**config.mk**
```make
export PLATFORM = ihp-sg13g2
export DESIGN_NAME = pq_buffer_ctrl
export DESIGN_NICKNAME = d
export VERILOG_FILES = /design/src/rtl/pq_buffer_ctrl.sv
export SDC_FILE = /design/constraint.sdc
export NUM_CORES = 1
export LEC_CHECK = 0
export ABC_AREA = 1
export BUFFER_PORTS_ARGS = -buffer_cell sg13g2_buf_2
export CORE_ASPECT_RATIO = 0.75
export CORE_MARGIN = 20
export CORE_UTILIZATION = 40
export CTS_CLUSTER_SIZE = 6
export DETAILED_ROUTE_END_ITERATION = 10
export PLACE_DENSITY = 0.65
export SYNTH_ARGS = -nofsm -noshare
export SYNTH_HDL_FRONTEND = slang
export SYNTH_SLANG_ARGS = --single-unit
```
**constraint.sdc**
```tcl
create_clock -name clk -period 2.7 [get_ports clk]
set_input_delay 0.54 -clock clk [delete_from_list [all_inputs] [get_ports clk]]
set_output_delay 0.54 -clock clk [all_outputs]
set_load 0.01 [all_outputs]
```
**src/rtl/pq_buffer_ctrl.sv**
```systemverilog
// ---------------------------------------------------------------------------
// pq_buffer_ctrl
//
// Sequencer for a two-bank ping-pong buffer. It owns the buffer's bank-select
// (buf_ctrl) and clear (buf_clear) inputs and arbitrates the buffer's two
// ports between the neuron-update core (producer) and the spike/packet stage
// (consumer).
//
//   * After reset both banks are zeroed by a DEPTH-cycle clear sweep (INIT).
//   * In RUN, port 1 is a gated pass-through that gives the producer random
//     read/write access to the current write bank.
//   * When the producer signals frame completion, the banks are swapped as
//     soon as the previous drain has finished. The just-completed bank is then
//     streamed out through port 2 in address order, and each word is
//     overwritten with zero one cycle after it is read, so the bank comes back
//     clean for the next frame.
//
// Port summary
//   clk, rst_n             clock, asynchronous active-low reset
//   p_ready                producer may use the write bank
//   p_rd_en/p_rd_addr      producer read of the write bank
//   p_rdata                producer read data (buf_dout1, one-cycle latency)
//   p_wr_en/p_wr_addr/p_din producer write of the write bank
//   p_frame_done           frame complete pulse, honoured only while p_ready
//   m_valid/m_ready        drain stream handshake
//   m_data/m_addr/m_last   drained word, its bank address, last-word flag
//   busy                   INIT running or drain not yet fully delivered
//   buf_ctrl/buf_clear     buffer bank select and clear
//   buf_*1                 buffer port 1 (producer side / clear sweep)
//   buf_*2                 buffer port 2 (drain side)
//   buf_dout1/buf_dout2    buffer read data
// ---------------------------------------------------------------------------
module pq_buffer_ctrl #(
   parameter int DATA_WIDTH = 8,
   parameter int ADDR_WIDTH = 4
) (
   input  logic                  clk,
   input  logic                  rst_n,

   output logic                  p_ready,
   input  logic                  p_rd_en,
   input  logic [ADDR_WIDTH-1:0] p_rd_addr,
   output logic [DATA_WIDTH-1:0] p_rdata,
   input  logic                  p_wr_en,
   input  logic [ADDR_WIDTH-1:0] p_wr_addr,
   input  logic [DATA_WIDTH-1:0] p_din,
   input  logic                  p_frame_done,

   output logic                  m_valid,
   input  logic                  m_ready,
   output logic [DATA_WIDTH-1:0] m_data,
   output logic [ADDR_WIDTH-1:0] m_addr,
   output logic                  m_last,

   output logic                  busy,

   output logic                  buf_ctrl,
   output logic                  buf_clear,
   output logic                  buf_rd_en1,
   output logic [ADDR_WIDTH-1:0] buf_rd_addr1,
   output logic                  buf_wr_en1,
   output logic [ADDR_WIDTH-1:0] buf_wr_addr1,
   output logic [DATA_WIDTH-1:0] buf_din1,
   output logic                  buf_rd_en2,
   output logic [ADDR_WIDTH-1:0] buf_rd_addr2,
   output logic                  buf_wr_en2,
   output logic [ADDR_WIDTH-1:0] buf_wr_addr2,
   output logic [DATA_WIDTH-1:0] buf_din2,
   input  logic [DATA_WIDTH-1:0] buf_dout1,
   input  logic [DATA_WIDTH-1:0] buf_dout2
);

   localparam logic [ADDR_WIDTH-1:0] LAST_ADDR = '1;

   typedef enum logic {
      ST_INIT = 1'b0,
      ST_RUN  = 1'b1
   } state_t;

   state_t                  r_state;
   state_t                  w_stateNext;

   logic [ADDR_WIDTH-1:0]   r_initCnt;
   logic                    r_ctrl;
   logic                    r_pReady;
   logic                    r_framePend;
   logic                    r_drainDone;

   // One extra bit so that "all DEPTH addresses issued" is visible without
   // the counter wrapping back to zero inside a drain.
   logic [ADDR_WIDTH:0]     r_rdCnt;

   // Read issued last cycle: its data is on buf_dout2 now and its address is
   // being clear-written now.
   logic                    r_inflight;
   logic [ADDR_WIDTH-1:0]   r_inflightAddr;

   // Two-entry output FIFO, entry 0 is always the head.
   logic [DATA_WIDTH-1:0]   r_fifoData [2];
   logic [ADDR_WIDTH-1:0]   r_fifoAddr [2];
   logic [1:0]              r_fifoCnt;

   logic                    w_run;
   logic                    w_accept;
   logic                    w_swap;
   logic                    w_push;
   logic                    w_pop;
   logic [2:0]              w_occupancy;
   logic [2:0]              w_room;
   logic                    w_issue;
   logic                    w_lastClear;

   assign w_run    = (r_state == ST_RUN);
   assign w_accept = w_run && r_pReady && p_frame_done;
   assign w_swap   = w_run && r_framePend && r_drainDone;

   assign w_push = r_inflight;
   assign w_pop  = (r_fifoCnt != 2'd0) && m_ready;

   // Reads are only issued when the word they fetch is guaranteed a FIFO
   // slot. A pop in the current cycle frees a slot in time, which is what
   // keeps the stream at one word per cycle while m_ready stays high.
   assign w_occupancy = {1'b0, r_fifoCnt} + {2'b00, r_inflight};
   assign w_room      = 3'd2 + {2'b00, w_pop};
   assign w_issue     = w_run && !r_drainDone && !r_rdCnt[ADDR_WIDTH]
                        && (w_occupancy < w_room);

   assign w_lastClear = r_inflight && (r_inflightAddr == LAST_ADDR);

   // State register for the INIT/RUN sequencer.
   always_ff @(posedge clk or negedge rst_n) begin
      if (!rst_n) begin
         r_state <= ST_INIT;
      end else begin
         r_state <= w_stateNext;
      end
   end

   // Next-state and buffer-port decode. INIT drives the clear sweep on port 1
   // with everything else idle; RUN gives port 1 to the producer (gated by
   // p_ready) and port 2 to the drain engine.
   always_comb begin
      w_stateNext  = r_state;
      buf_clear    = 1'b0;
      buf_rd_en1   = 1'b0;
      buf_rd_addr1 = '0;
      buf_wr_en1   = 1'b0;
      buf_wr_addr1 = '0;
      buf_din1     = '0;
      buf_rd_en2   = 1'b0;
      buf_rd_addr2 = '0;
      buf_wr_en2   = 1'b0;
      buf_wr_addr2 = '0;
      buf_din2     = '0;

      case (r_state)
         ST_INIT: begin
            buf_clear    = 1'b1;
            buf_wr_en1   = 1'b1;
            buf_wr_addr1 = r_initCnt;
            if (r_initCnt == LAST_ADDR) begin
               w_stateNext = ST_RUN;
            end
         end
         ST_RUN: begin
            buf_rd_en1   = p_rd_en && r_pReady;
            buf_rd_addr1 = p_rd_addr;
            buf_wr_en1   = p_wr_en && r_pReady;
            buf_wr_addr1 = p_wr_addr;
            buf_din1     = p_din;
            buf_rd_en2   = w_issue;
            buf_rd_addr2 = r_rdCnt[ADDR_WIDTH-1:0];
            buf_wr_en2   = r_inflight;
            buf_wr_addr2 = r_inflightAddr;
         end
         default: begin
            w_stateNext = ST_INIT;
         end
      endcase
   end

   // Frame bookkeeping: INIT sweep counter, bank select, producer ownership,
   // pending-frame and drain-complete flags, and the drain read counter.
   // A swap needs drain_done, and while drain_done is set no read is issued
   // and nothing is in flight, so the swap branch never competes with the
   // drain updates. An accept needs p_ready, which is never set together with
   // frame_pend, so accept and swap never coincide either.
   always_ff @(posedge clk or negedge rst_n) begin
      if (!rst_n) begin
         r_initCnt   <= '0;
         r_ctrl      <= 1'b0;
         r_pReady    <= 1'b0;
         r_framePend <= 1'b0;
         r_drainDone <= 1'b0;
         r_rdCnt     <= '0;
      end else if (r_state == ST_INIT) begin
         r_initCnt <= r_initCnt + 1'b1;
         if (r_initCnt == LAST_ADDR) begin
            r_pReady    <= 1'b1;
            r_drainDone <= 1'b1;
            r_framePend <= 1'b0;
         end
      end else if (w_swap) begin
         r_ctrl      <= !r_ctrl;
         r_framePend <= 1'b0;
         r_drainDone <= 1'b0;
         r_rdCnt     <= '0;
         r_pReady    <= 1'b1;
      end else begin
         if (w_accept) begin
            r_framePend <= 1'b1;
            r_pReady    <= 1'b0;
         end
         if (w_lastClear) begin
            r_drainDone <= 1'b1;
         end
         if (w_issue) begin
            r_rdCnt <= r_rdCnt + 1'b1;
         end
      end
   end

   // One-cycle delay of the issued read, matching the buffer read latency.
   // The delayed address both tags the returning word and drives the
   // clear-write behind it.
   always_ff @(posedge clk or negedge rst_n) begin
      if (!rst_n) begin
         r_inflight     <= 1'b0;
         r_inflightAddr <= '0;
      end else begin
         r_inflight     <= w_issue;
         r_inflightAddr <= r_rdCnt[ADDR_WIDTH-1:0];
      end
   end

   // Output FIFO. The head never moves unless it is popped, which is what
   // keeps m_data/m_addr/m_last stable under backpressure. The issue throttle
   // guarantees a push never arrives while both entries are held.
   always_ff @(posedge clk or negedge rst_n) begin
      if (!rst_n) begin
         r_fifoData[0] <= '0;
         r_fifoData[1] <= '0;
         r_fifoAddr[0] <= '0;
         r_fifoAddr[1] <= '0;
         r_fifoCnt     <= 2'd0;
      end else begin
         case ({w_push, w_pop})
            2'b10: begin
               r_fifoData[r_fifoCnt[0]] <= buf_dout2;
               r_fifoAddr[r_fifoCnt[0]] <= r_inflightAddr;
               r_fifoCnt                <= r_fifoCnt + 2'd1;
            end
            2'b01: begin
               r_fifoData[0] <= r_fifoData[1];
               r_fifoAddr[0] <= r_fifoAddr[1];
               r_fifoCnt     <= r_fifoCnt - 2'd1;
            end
            2'b11: begin
               if (r_fifoCnt == 2'd1) begin
                  r_fifoData[0] <= buf_dout2;
                  r_fifoAddr[0] <= r_inflightAddr;
               end else begin
                  r_fifoData[0] <= r_fifoData[1];
                  r_fifoAddr[0] <= r_fifoAddr[1];
                  r_fifoData[1] <= buf_dout2;
                  r_fifoAddr[1] <= r_inflightAddr;
               end
            end
            default: begin
               r_fifoCnt <= r_fifoCnt;
            end
         endcase
      end
   end

   assign m_valid  = (r_fifoCnt != 2'd0);
   assign m_data   = r_fifoData[0];
   assign m_addr   = r_fifoAddr[0];
   assign m_last   = m_valid && (r_fifoAddr[0] == LAST_ADDR);

   assign p_ready  = r_pReady;
   assign p_rdata  = buf_dout1;
   assign buf_ctrl = r_ctrl;

   // drain_done rises as soon as the last clear-write is done, so busy also
   // covers words still waiting in the FIFO.
   assign busy = (r_state == ST_INIT) || !r_drainDone || (r_fifoCnt != 2'd0);

endmodule

```
## After elaboration in Yosys (flattened, before gate mapping)

Index checks and enable logic that the tools add are counted.

| storage, ports and cells | value |
|---|---|
| register bits after elaboration | 45 |
| bits in latches | 0 |
| memory bits (writable) | 0 |
| memory bits (read-only) | 0 |
| input port bits | 38 |
| output and inout port bits | 62 |
| word-level logic and storage cells | 104 |
| memories | 0 |

| operators by class | value |
|---|---|
| add/sub/neg operators | 6 |
| multiply operators | 0 |
| divide/modulo/power cells | 0 |
| order comparisons | 3 |
| equality and inequality tests | 10 |
| shifts and indexed selects | 0 |
| muxes and demuxes | 40 |
| bitwise logic cells | 2 |
| reduce and logical (&&, ||, !) cells | 29 |

Operators with widths:

| cell | count |
|---|---|
| $mux W8 | 4 |
| $mux W4 | 6 |
| $pmux W8 S3 | 1 |
| $mux W1 | 17 |
| $bwmux W16 | 1 |
| $pmux W4 S2 | 2 |
| $pmux W8 S2 | 1 |
| $logic_and A1 B1 Y1 | 13 |
| $eq A4 B4 Y1 const B | 3 |
| $pmux W4 S3 | 1 |
| $mux W5 | 2 |
| $reduce_and A2 Y1 | 5 |
| $reduce_bool A2 Y1 | 5 |
| $bwmux W8 | 1 |
| $demux W8 S1 | 1 |
| $ne A3 B1 Y1 const B | 2 |
| $add A5 B1 Y5 const B | 1 |
| $add A4 B1 Y4 const B | 1 |
| $demux W4 S1 | 1 |
| $eq A2 B1 Y1 const B | 2 |
| $eq A2 B2 Y1 const B | 2 |
| $pmux W2 S2 | 1 |
| $add A2 B1 Y3 | 1 |
| $add A2 B1 Y3 const A | 1 |
| 12 further kinds | 15 |

## Logic depth before layout (Yosys ltp)

Gate-level depths: netlist of the first run.

| depth | value |
|---|---|
| depth after elaboration | 7 |
| depth in mapped cells | 9 |
| gate-level depth less buffers | 7 |

## Least setup slack after synthesis of the first run

Ideal clock, no wire load.

| path | value |
|---|---|
| kind | input port to output port |
| from | in m_ready |
| to | out buf_rd_en2 |
| data arrival time | 0.938 ns |
| data required time | 2.160 ns |
| path slack | 1.222 ns |
| stages | 5 |
| path through | inv_1 > nand3_1 > buf_1 > nand2_1 > nor2_2 |

| on the way | value |
|---|---|
| word-level cells in the longest chain between the ends | 5 |

RTL lines:

| what | RTL line | source |
|---|---|---|
| start: declaration | 50 | `input logic m_ready,` |
| $logic_and A1 B1 Y1 | 118 | `assign w_pop = (r_fifoCnt != 2'd0) && m_ready;` |
| $add A2 B1 Y3 | 124 | `assign w_room = 3'd2 + {2'b00, w_pop};` |
| $lt A3 B3 Y1 | 126 | `&& (w_occupancy < w_room);` |
| $logic_and A1 B1 Y1 | 126 |  |
| $mux W1 | 156 | `case (r_state)` |
| end: declaration | 64 | `output logic buf_rd_en2,` |

No other way between the ends.

## Worst setup path after layout of the first run

Ends and elaborated chain as after synthesis.

==> results.sh, run 1 <==
export IMPL_outcome="completed"
export IMPL_grt_ovfl_total=0
export IMPL_clockBufferDepth=2
export IMPL_synth_flop_cell="dfrbpq_1"
export IMPL_path_clk_slew_ns=0.04
export IMPL_reg2reg_depth=8
export IMPL_dp_cells=427
export IMPL_rows=24
export IMPL_synth_most_common_cell="nand2_1"
export IMPL_end_kind="output port"
export IMPL_critPathMaxStageDelay_ns=0.28
export IMPL_gp_congestion=0.498
export IMPL_min_period_ns=1.83
export IMPL_syn_cell_area_sq_um=4860
export IMPL_drc_errors=0
export IMPL_crit_required_ns=2.16
export IMPL_hold_path_depth=0
export IMPL_dr_first_iter_drc_count=89
export IMPL_cp_cell_sequence="buf_2 > inv_1 > nand3_1 > nand2_1 > nor2_2 > buf_2"
export IMPL_dr_total_vias=2323
export IMPL_wl_metal3_um=4240
export IMPL_h_tree_depth=3
export IMPL_vias_per_cell=5.29
export IMPL_grt_start_max_net_pins=9
export IMPL_finalNonFillerCells=439
export IMPL_synth_top_area_share_pct=45.4
export IMPL_power_leakage_nw=395
export IMPL_hold_violations=0
export IMPL_syn_area_per_cell_sq_um=13.2
export IMPL_relSlewSlack_pct=88.8
export IMPL_wirelength_um=9550
export IMPL_cts_tree="built"
export IMPL_cts_sinks=45
export IMPL_utilization_pct=47.9
export IMPL_port_buffers=75
export IMPL_nets=476
export IMPL_first_pass_iters=4
export IMPL_metal2Wirelength_um=5160
export IMPL_total_power_mw=2.53
export IMPL_synth_distinct_cells=25
export IMPL_path_class="input port to output port"
export IMPL_worstHoldStart="r_rdCnt[2]"
export IMPL_rsz0062_at_grt="false"
export IMPL_power_density_nw_per_um2=459
export IMPL_vdd_drop_max_v=0.00686
export IMPL_rr_startpoint="r_inflight"
export IMPL_start_kind="input port"
export IMPL_worstPathArrival_ns=1.29
export IMPL_die_h_um=135
export IMPL_antenna_found_initial=0
export IMPL_worst_path_max_fanout=8
export IMPL_root_buffer="buf_4"
export IMPL_tightest_slew_ns=0.282
export IMPL_netlist_top_cells_count="82 x nand2_1, 50 x inv_1, 45 x dfrbpq_1"
export IMPL_grt_pass1_wl_um=14800
export IMPL_post_drt_wl_per_cell_um=21.8
export IMPL_min_to="r_inflightAddr[2]"
export IMPL_crit_slowest_cell="nand3_1"
export IMPL_setup_tns_ns=0
export IMPL_antenna_cells=0
export IMPL_wl_metal4_um=143
export IMPL_setup_violations=0
export IMPL_core_area_sq_um=11500
export IMPL_nWellTaps=0
export IMPL_grt_pass1_vias=2444
export IMPL_yosys_warnings=1
export IMPL_synth_seq_area_share_pct=45.4
export IMPL_area_growth_pct=13.5
export IMPL_grt_usage_pct=5.79
export IMPL_startpoint="m_ready"
export IMPL_skew_ns=0.00590
export IMPL_holdBufCountCts=0
export IMPL_clk_latency_ns=0.23
export IMPL_ios=100
export IMPL_post_cts_setup_buffers=0
export IMPL_die_area_sq_um=22600
export IMPL_synth_seq_cells=45
export IMPL_initial_core_util_pct=42.2
export IMPL_drv_cap=0
export IMPL_synth_cells=368
export IMPL_r2r_slack_ns=1.35
export IMPL_period_share_pct=67.8
export IMPL_r2r_end="r_fifoData[0]"
export IMPL_fmax_mhz=546
export IMPL_final_antenna_net_count=0
export IMPL_drv_fanout=0
export IMPL_hp_class="flop to flop"
export IMPL_drive_above_1_share_pct=22.6
export IMPL_place_hpwl_um=7890
export IMPL_cts_buffers=9
export IMPL_slew_violations=0
export IMPL_cpMostUsedCell="buf_2"
export IMPL_synth_top_area_cell="dfrbpq_1"
export IMPL_dieWidth_um=167
export IMPL_cts_resized_gates=0
export IMPL_synth_area_leaders="dfrbpq_1 45%, nand2_1 12%, nand3_1 7.8%"
layer usage:
layer / part of all wire, % / track usage (%) / vias up
Metal5: 0 / 0 / -
Metal4: 1.5 / 0.0206 / 0
Metal3: 44 / 9.24 / 24
Metal2: 54 / 14.6 / 1034
Metal1: - / - / 1265
how the worst max path moves through the flow:
stage / cells after the start / end
global placement: 6 / buf_rd_en2
floorplan: 5 / buf_rd_en2
detailed placement: 6 / buf_rd_en2
global route: 6 / buf_rd_en2
finish: 6 / buf_rd_en2
CTS: 6 / buf_rd_en2
flip-flops by register name, summed over array words and instances, names as in the netlist:
name,cells
m_data,8
r_drainDone,1
r_framePend,1
r_fifoData,8
r_fifoAddr,4
r_inflight,1
m_addr,4
r_rdCnt,5
buf_ctrl,1
r_state,1
p_ready,1
r_initCnt,4
r_inflightAddr,4
r_fifoCnt,2
placed cells by master (no fill, tap or decap), drive strengths merged, types with 2 or more instances in the layout:
master and count:
a21oi 17, nor2 35, mux2 2, buf 107
o21ai 6, nor3 2, nor2b 15, nand3 42
nand2 84, xnor2 8, tielo 8, nand2b 11
inv 53, dfrbpq 45
stage by stage:
stage | hold slack (ns) | setup WS [ns] | instance area (sq um)
global placement | 0.244 | 0.925 | 5370
finish | 0.257 | 0.869 | 5510
detailed placement | 0.248 | 0.872 | 5370
floorplan | 0.229 | 1.22 | 4910
global route | 0.280 | 0.769 | 5510
CTS | 0.263 | 0.874 | 5510
cells by family after synthesis:
family,after synthesis,share of synthesized area [%]
other,1,0.149
AOI/OAI and AO/OA,24,4.56
buffers and inverters,96,13.6
muxes,2,0.747
and+or+nand+nor,191,32.8
xor gates and xnor gates,9,2.69
DFF,45,45.4
critical path, delay by kind of cell:
family                 cells  cell delay (ns)
buffers and inverters      3             0.27
AND/OR/NAND/NOR            3             0.48
final cells by class:
cell class / instances / area (sq um)
fillers: 712 / 5980
flip-flops and latches: 45 / 2200
multi-input cells: 226 / 1980
repair buffers: 98 / 847
inverters: 50 / 272
clock buffers: 9 / 131
tie cells: 8 / 58.1
clock inverters: 3 / 16.3
power by group:
| part | switching (mW) | internal, mW |
|---|---|---|
| Combinational | 0.515 | 0.397 |
| Sequential | 0.104 | 1.24 |
| Clock | 0.143 | 0.126 |
| Total | 0.762 | 1.77 |
(Power assumes the default switching activity.)
==> inputs of run 2 (changes only) <==
- ABC_AREA: 1 -> 0
- PLACE_DENSITY: 0.65 -> 0.68
- clock period: 2.7 -> 1.9 ns (I/O delays scaled with it)
==> run 2 against run 1 <==
Compared with the run above: clock power up 40%; combinational power up 12%; synthesized cell count shrank 35%; critical path type is now flop to output port; highest routed layer unchanged.
==> results.sh, run 2 <==
export IMPL_outcome="completed"
export IMPL_crit_required_ns=1.52
export IMPL_path_buf_inv=2
export IMPL_root_buffer="buf_4"
export IMPL_rows=22
export IMPL_cp_cell_sequence="buf_1 > nand2b_2 > o21ai_1 > and2_1 > buf_2"
export IMPL_rsz0062_at_grt="false"
export IMPL_core_area_sq_um=9700
export IMPL_die_area_sq_um=20100
export IMPL_netlist_top_cells_count="45 x dfrbpq_1, 39 x buf_1, 23 x and2_1"
export IMPL_p_clk_share_pct=11.1
export IMPL_dr_total_vias=1722
export IMPL_ios=100
export IMPL_first_pass_iters=4
export IMPL_r2r_end="m_data[0]"
export IMPL_cp_top_family="simple AND/OR/NAND/NOR gates"
export IMPL_synth_flop_cell="dfrbpq_1"
export IMPL_antenna_found_initial=0
export IMPL_cts_tree="built"
export IMPL_skew_ns=0.00459
export IMPL_fmax_mhz=637
export IMPL_worstPathArrival_ns=1.19
export IMPL_holdBufCountCts=0
export IMPL_p_comb_share_pct=30.0
export IMPL_p_seq_share_pct=58.9
export IMPL_power_switching_mw=0.887
export IMPL_synth_top_area_share_pct=53.5
export IMPL_setup_tns_ns=0
export IMPL_port_buffers=75
export IMPL_power_density_nw_per_um2=708
export IMPL_syn_area_per_cell_sq_um=17.3
export IMPL_internal_power_mw=2.51
export IMPL_area_growth_pct=16.3
export IMPL_mostFrequentLayoutCells="76 x buf_2, 45 x dfrbpq_1, 23 x and2_1"
export IMPL_worst_path_max_fanout=8
export IMPL_wirelength_um=8020
export IMPL_clk_latency_ns=0.23
export IMPL_synth_seq_area_share_pct=53.5
export IMPL_relSlewSlack_pct=87.4
export IMPL_path_depth=5
export IMPL_start_kind="flop"
export IMPL_nets=349
export IMPL_utilization_pct=49.5
export IMPL_fin_area_sq_um=4800
export IMPL_h_tree_depth=3
export IMPL_clockBufferDepth=2
export IMPL_yosys_warnings=1
export IMPL_synth_seq_cells=45
export IMPL_die_h_um=128
export IMPL_crit_slowest_cell="o21ai_1"
export IMPL_period_share_pct=82.6
export IMPL_grt_pass1_wl_um=12100
export IMPL_switching_share_pct=26.1
export IMPL_dieWidth_um=157
export IMPL_slew_violations=0
export IMPL_synth_top_area_cell="dfrbpq_1"
export IMPL_drv_fanout=0
export IMPL_hold_path_depth=0
export IMPL_grt_ovfl_total=0
export IMPL_critPathMaxStageDelay_ns=0.23
export IMPL_cts_sinks=45
export IMPL_r2r_slack_ns=0.58
export IMPL_initial_core_util_pct=42.5
export IMPL_power_leakage_nw=327
export IMPL_rr_startpoint="r_fifoCnt[0]"
export IMPL_drc_errors=0
export IMPL_drv_cap=0
export IMPL_grt_pass1_vias=1812
export IMPL_gp_congestion=0.532
export IMPL_synth_distinct_cells=24
export IMPL_setup_violations=0
export IMPL_hold_violations=0
export IMPL_synth_area_leaders="dfrbpq_1 53%, mux2_1 8.4%, buf_1 6.9%"
export IMPL_synth_cells=239
export IMPL_final_common_cell="buf_2"
export IMPL_final_antenna_net_count=0
export IMPL_dpl_cell_area_sq_um=4650
export IMPL_antenna_cells=0
export IMPL_dr_first_iter_drc_count=73
export IMPL_end_kind="output port"
export IMPL_grt_usage_pct=5.53
export IMPL_syn_cell_area_sq_um=4120
export IMPL_worstHoldStart="r_rdCnt[1]"
export IMPL_nWellTaps=0
export IMPL_drive_above_1_share_pct=27.9
export IMPL_tightest_slew_ns=0.316
export IMPL_hp_class="flop to flop"
export IMPL_vdd_drop_max_v=0.00866
export IMPL_vias_per_cell=5.52
export IMPL_path_clk_slew_ns=0.04
export IMPL_place_hpwl_um=6480
export IMPL_cts_buffers=9
export IMPL_synth_most_common_cell="dfrbpq_1"
export IMPL_reg2reg_depth=7
export IMPL_path_class="flop to output port"
export IMPL_post_drt_wl_per_cell_um=25.7
export IMPL_cts_resized_gates=0
export IMPL_min_to="r_inflightAddr[1]"
export IMPL_post_cts_setup_buffers=0
export IMPL_min_period_ns=1.57
export IMPL_grt_start_max_net_pins=9
## run 2: cell count changes after synthesis, sizes merged, moves of 5 or more
cell / delta
a22oi: +16
buf: -5
nor2b: -15
a21oi: -12
and2: +23
nand2b: -8
nand3: -36
nor2: -26
o21ai: +13
nand2: -64
mux2: +17
inv: -37
## run 2: layout make-up
class                      count  area [sq um]
fill                         589          4900
timing repair buffer          95           827
clock inverter                 3          16.3
clock buffer                   9           131
inverter                      13          70.8
multi-input combinational    139          1490
tie                            8          58.1
sequential                    45          2200
## run 2: cells by family after synthesis
| kind of cell | synth area share (%) |
|---|---|
| flip-flops | 53.5 |
| AND/OR/NAND/NOR | 15.2 |
| other | 0.176 |
| XOR/XNOR | 2.11 |
| AO/OA/AOI/OAI | 10.4 |
| multiplexers | 8.36 |
| buffers and inverters | 10.3 |
## run 2: worst max-delay path by stage
stage,startpoint,slack (ns),end
finish,r_inflight,0.33,buf_rd_en2
global route,r_inflight,0.22,buf_rd_en2
CTS,r_inflight,0.32,buf_rd_en2
detailed placement,m_ready,0.40,buf_rd_en2
global placement,m_ready,0.44,buf_rd_en2
floorplan,m_ready,0.67,buf_rd_en2
## run 2: stage by stage
| step | worst slack [ns] | instances | hold WS [ns] | power (mW) |
|---|---|---|---|---|
| after floorplan | 0.673 | 246 | 0.193 | 2.73 |
| after global placement | 0.444 | 300 | 0.197 | 3.04 |
| after detailed placement | 0.403 | 300 | 0.200 | 3.05 |
| after CTS | 0.320 | 312 | 0.213 | 3.43 |
| after global routing | 0.216 | 312 | 0.222 | 3.60 |
| final | 0.331 | 312 | 0.212 | 3.40 |
## run 2: worst register-to-register path, stage delays in order (launching register included)
cell,delay (ns)
dfrbpq_1,0.24
nor2_1,0.15
inv_1,0.07
a22oi_1,0.27
buf_2,0.21
buf_1,0.15
nand2_1,0.08
o21ai_1,0.04
## run 2: per-layer routing
metal | vias up | routed length [um] | global-route usage, %
Metal3 | 12 | 3440 | 8.78
Metal2 | 760 | 4540 | 14.0
Metal1 | 950 | - | -
Metal5 | - | 0 | 0
Metal4 | 0 | 37 | 0
## run 2: power groups by stage
stage	logic (mW)	clock network [mW]	registers, mW
CTS	1.03	0.387	2.01
floorplan	0.762	0	1.97
finish	1.02	0.377	2.00
detailed placement	1.02	0	2.03
global placement	1.02	0	2.02
global route	1.13	0.428	2.04
==> inputs of run 3 (changes only) <==
- PLACE_DENSITY: 0.68 -> 0.7
- clock period: 1.9 -> 1.3 ns (I/O delays scaled with it)
==> run 3 against run 2 <==
Compared with the run above: clock-buffer cell count did not move; sequential share of layout area fell by 0.97 points; combinational power rose by 60%; via count rose by 4.5%; clock skew rose by 0.0013 ns; utilization rose by 1.1 points; non-clock buffer count rose by 9; sequential power rose by 47%; critical path type unchanged; largest cell class unchanged; largest power group unchanged.
==> results.sh, run 3 (synthesized netlist as in run 2, its figures left out) <==
export IMPL_outcome="completed"
export IMPL_grt_usage_pct=5.53
export IMPL_setup_tns_ns=0
export IMPL_final_common_cell="buf_2"
export IMPL_ios=100
export IMPL_drv_fanout=0
export IMPL_grt_util_metal4_pct=0.0233
export IMPL_dpl_cell_area_sq_um=4730
export IMPL_rows=22
export IMPL_place_hpwl_um=6800
export IMPL_wirelength_um=8260
export IMPL_cts_tree="built"
export IMPL_vias_per_cell=5.61
export IMPL_finalNonFillerCells=321
export IMPL_dr_total_vias=1800
export IMPL_dieWidth_um=157
export IMPL_hold_violations=0
export IMPL_grt_start_max_net_pins=9
export IMPL_crit_slowest_cell="dfrbpq_1"
export IMPL_start_kind="flop"
export IMPL_h_tree_depth=3
export IMPL_first_pass_iters=4
export IMPL_gp_congestion=0.526
export IMPL_worst_path_max_fanout=7
export IMPL_fin_ws_ns=0.0982
export IMPL_port_buffers=75
export IMPL_area_growth_pct=18.9
export IMPL_core_area_sq_um=9700
export IMPL_grt_pass1_vias=1904
export IMPL_drc_errors=0
export IMPL_antenna_found_initial=0
export IMPL_antenna_cells=0
export IMPL_utilization_pct=50.6
export IMPL_cp_cell_sequence="nor2_1 > and3_2 > and2_1 > buf_2"
export IMPL_power_density_nw_per_um2=1040
export IMPL_root_buffer="buf_4"
export IMPL_grt_use_metal3_pct=8.57
export IMPL_fin_area_sq_um=4900
export IMPL_end_kind="output port"
export IMPL_mostFrequentLayoutCells="78 x buf_2, 44 x dfrbpq_1, 24 x buf_1"
export IMPL_clockBufferDepth=2
export IMPL_place_ws_ns=-0.0589
export IMPL_dp_cells=307
export IMPL_final_antenna_net_count=0
export IMPL_fmax_mhz=832
export IMPL_path_clk_slew_ns=0.04
export IMPL_skew_ns=0.00588
export IMPL_post_drt_wl_per_cell_um=25.7
export IMPL_drive_above_1_share_pct=29.3
export IMPL_period_share_pct=92.4
export IMPL_top_usage_layer="Metal2"
export IMPL_total_power_mw=5.12
export IMPL_crit_required_ns=1.04
export IMPL_fin_hold_ws_ns=0.178
export IMPL_setup_violations=0
export IMPL_grt_ovfl_total=0
export IMPL_rsz0062_at_grt="false"
export IMPL_cts_sinks=45
export IMPL_die_area_sq_um=20100
export IMPL_relSlewSlack_pct=86.5
export IMPL_initial_core_util_pct=42.5
export IMPL_die_h_um=128
export IMPL_drv_cap=0
export IMPL_path_class="flop to output port"
export IMPL_vdd_drop_max_v=0.0114
export IMPL_tightest_slew_ns=0.339
export IMPL_slew_violations=0
export IMPL_power_leakage_nw=329
export IMPL_hp_class="input port to flop"
export IMPL_dr_first_iter_drc_count=61
export IMPL_clk_latency_ns=0.22
export IMPL_critPathMaxStageDelay_ns=0.24
export IMPL_cts_buffers=9
export IMPL_grt_pass1_wl_um=12400
export IMPL_grt_use_metal2_pct=14.2
export IMPL_nets=358
export IMPL_worstPathArrival_ns=0.94
export IMPL_min_period_ns=1.20
export IMPL_nWellTaps=0
export IMPL_holdBufCountCts=0
## run 3: cell types whose count changed in the layout (fill, tap and decap cells not counted)
cell	previous run	this run
buf_1	19	24
buf_8	0	2
buf_2	76	78
nor2_1	9	8
nor2_2	0	1
dfrbpq_1	45	44
and3_2	0	1
dfrbpq_2	0	1
and3_1	2	1
## run 3: what timing repair did
action / CTS / global route
pin swaps: 1 / 1
endpoints found under the setup margin: 7 / 6
resized for setup: 1 / 4
setup buffers: 1 / 1
cloned: 0 / 0
## run 3: final cells by class
cell class              instances  area [sq um]
repair buffers                104           929
fillers                       558          4800
clock buffers                   9           131
multi-input cells             139          1490
tie cells                       8          58.1
clock inverters                 3          16.3
flip-flops and latches         45          2210
inverters                      13          70.8
## run 3: power breakdown
group	internal, mW	switching, mW
clock network	0.261	0.289
logic	0.836	0.797
registers	2.67	0.265
total	3.77	1.35
## run 3: worst max-delay path, delay by kind of cell (launching register included)
kind | cells | cell delay [ns]
AND/OR/NAND/NOR | 3 | 0.39
buffers and inverters | 1 | 0.09
flip-flops | 1 | 0.24
## run 3: per-layer routing
metal / wire length [um] / share of wire, %
Metal2: 4740 / 57
Metal3: 3450 / 42
Metal4: 71 / 0.86
Metal5: 0 / 0
## run 3: final timing paths
check | from | endpoint | cells after the start | slack, ns
min reg2reg | r_rdCnt[1] | r_inflightAddr[1] | 0 | 0.20
max reg2reg | r_fifoCnt[1] | m_data[5] | 7 | 0.17
max in group asynchronous | rst_n | r_drainDone | 3 | 0.64
min | p_frame_done | p_ready | 2 | 0.18
min in group asynchronous | rst_n | r_fifoCnt[0] | 1 | 0.28
max | r_drainDone | buf_rd_en2 | 4 | 0.1
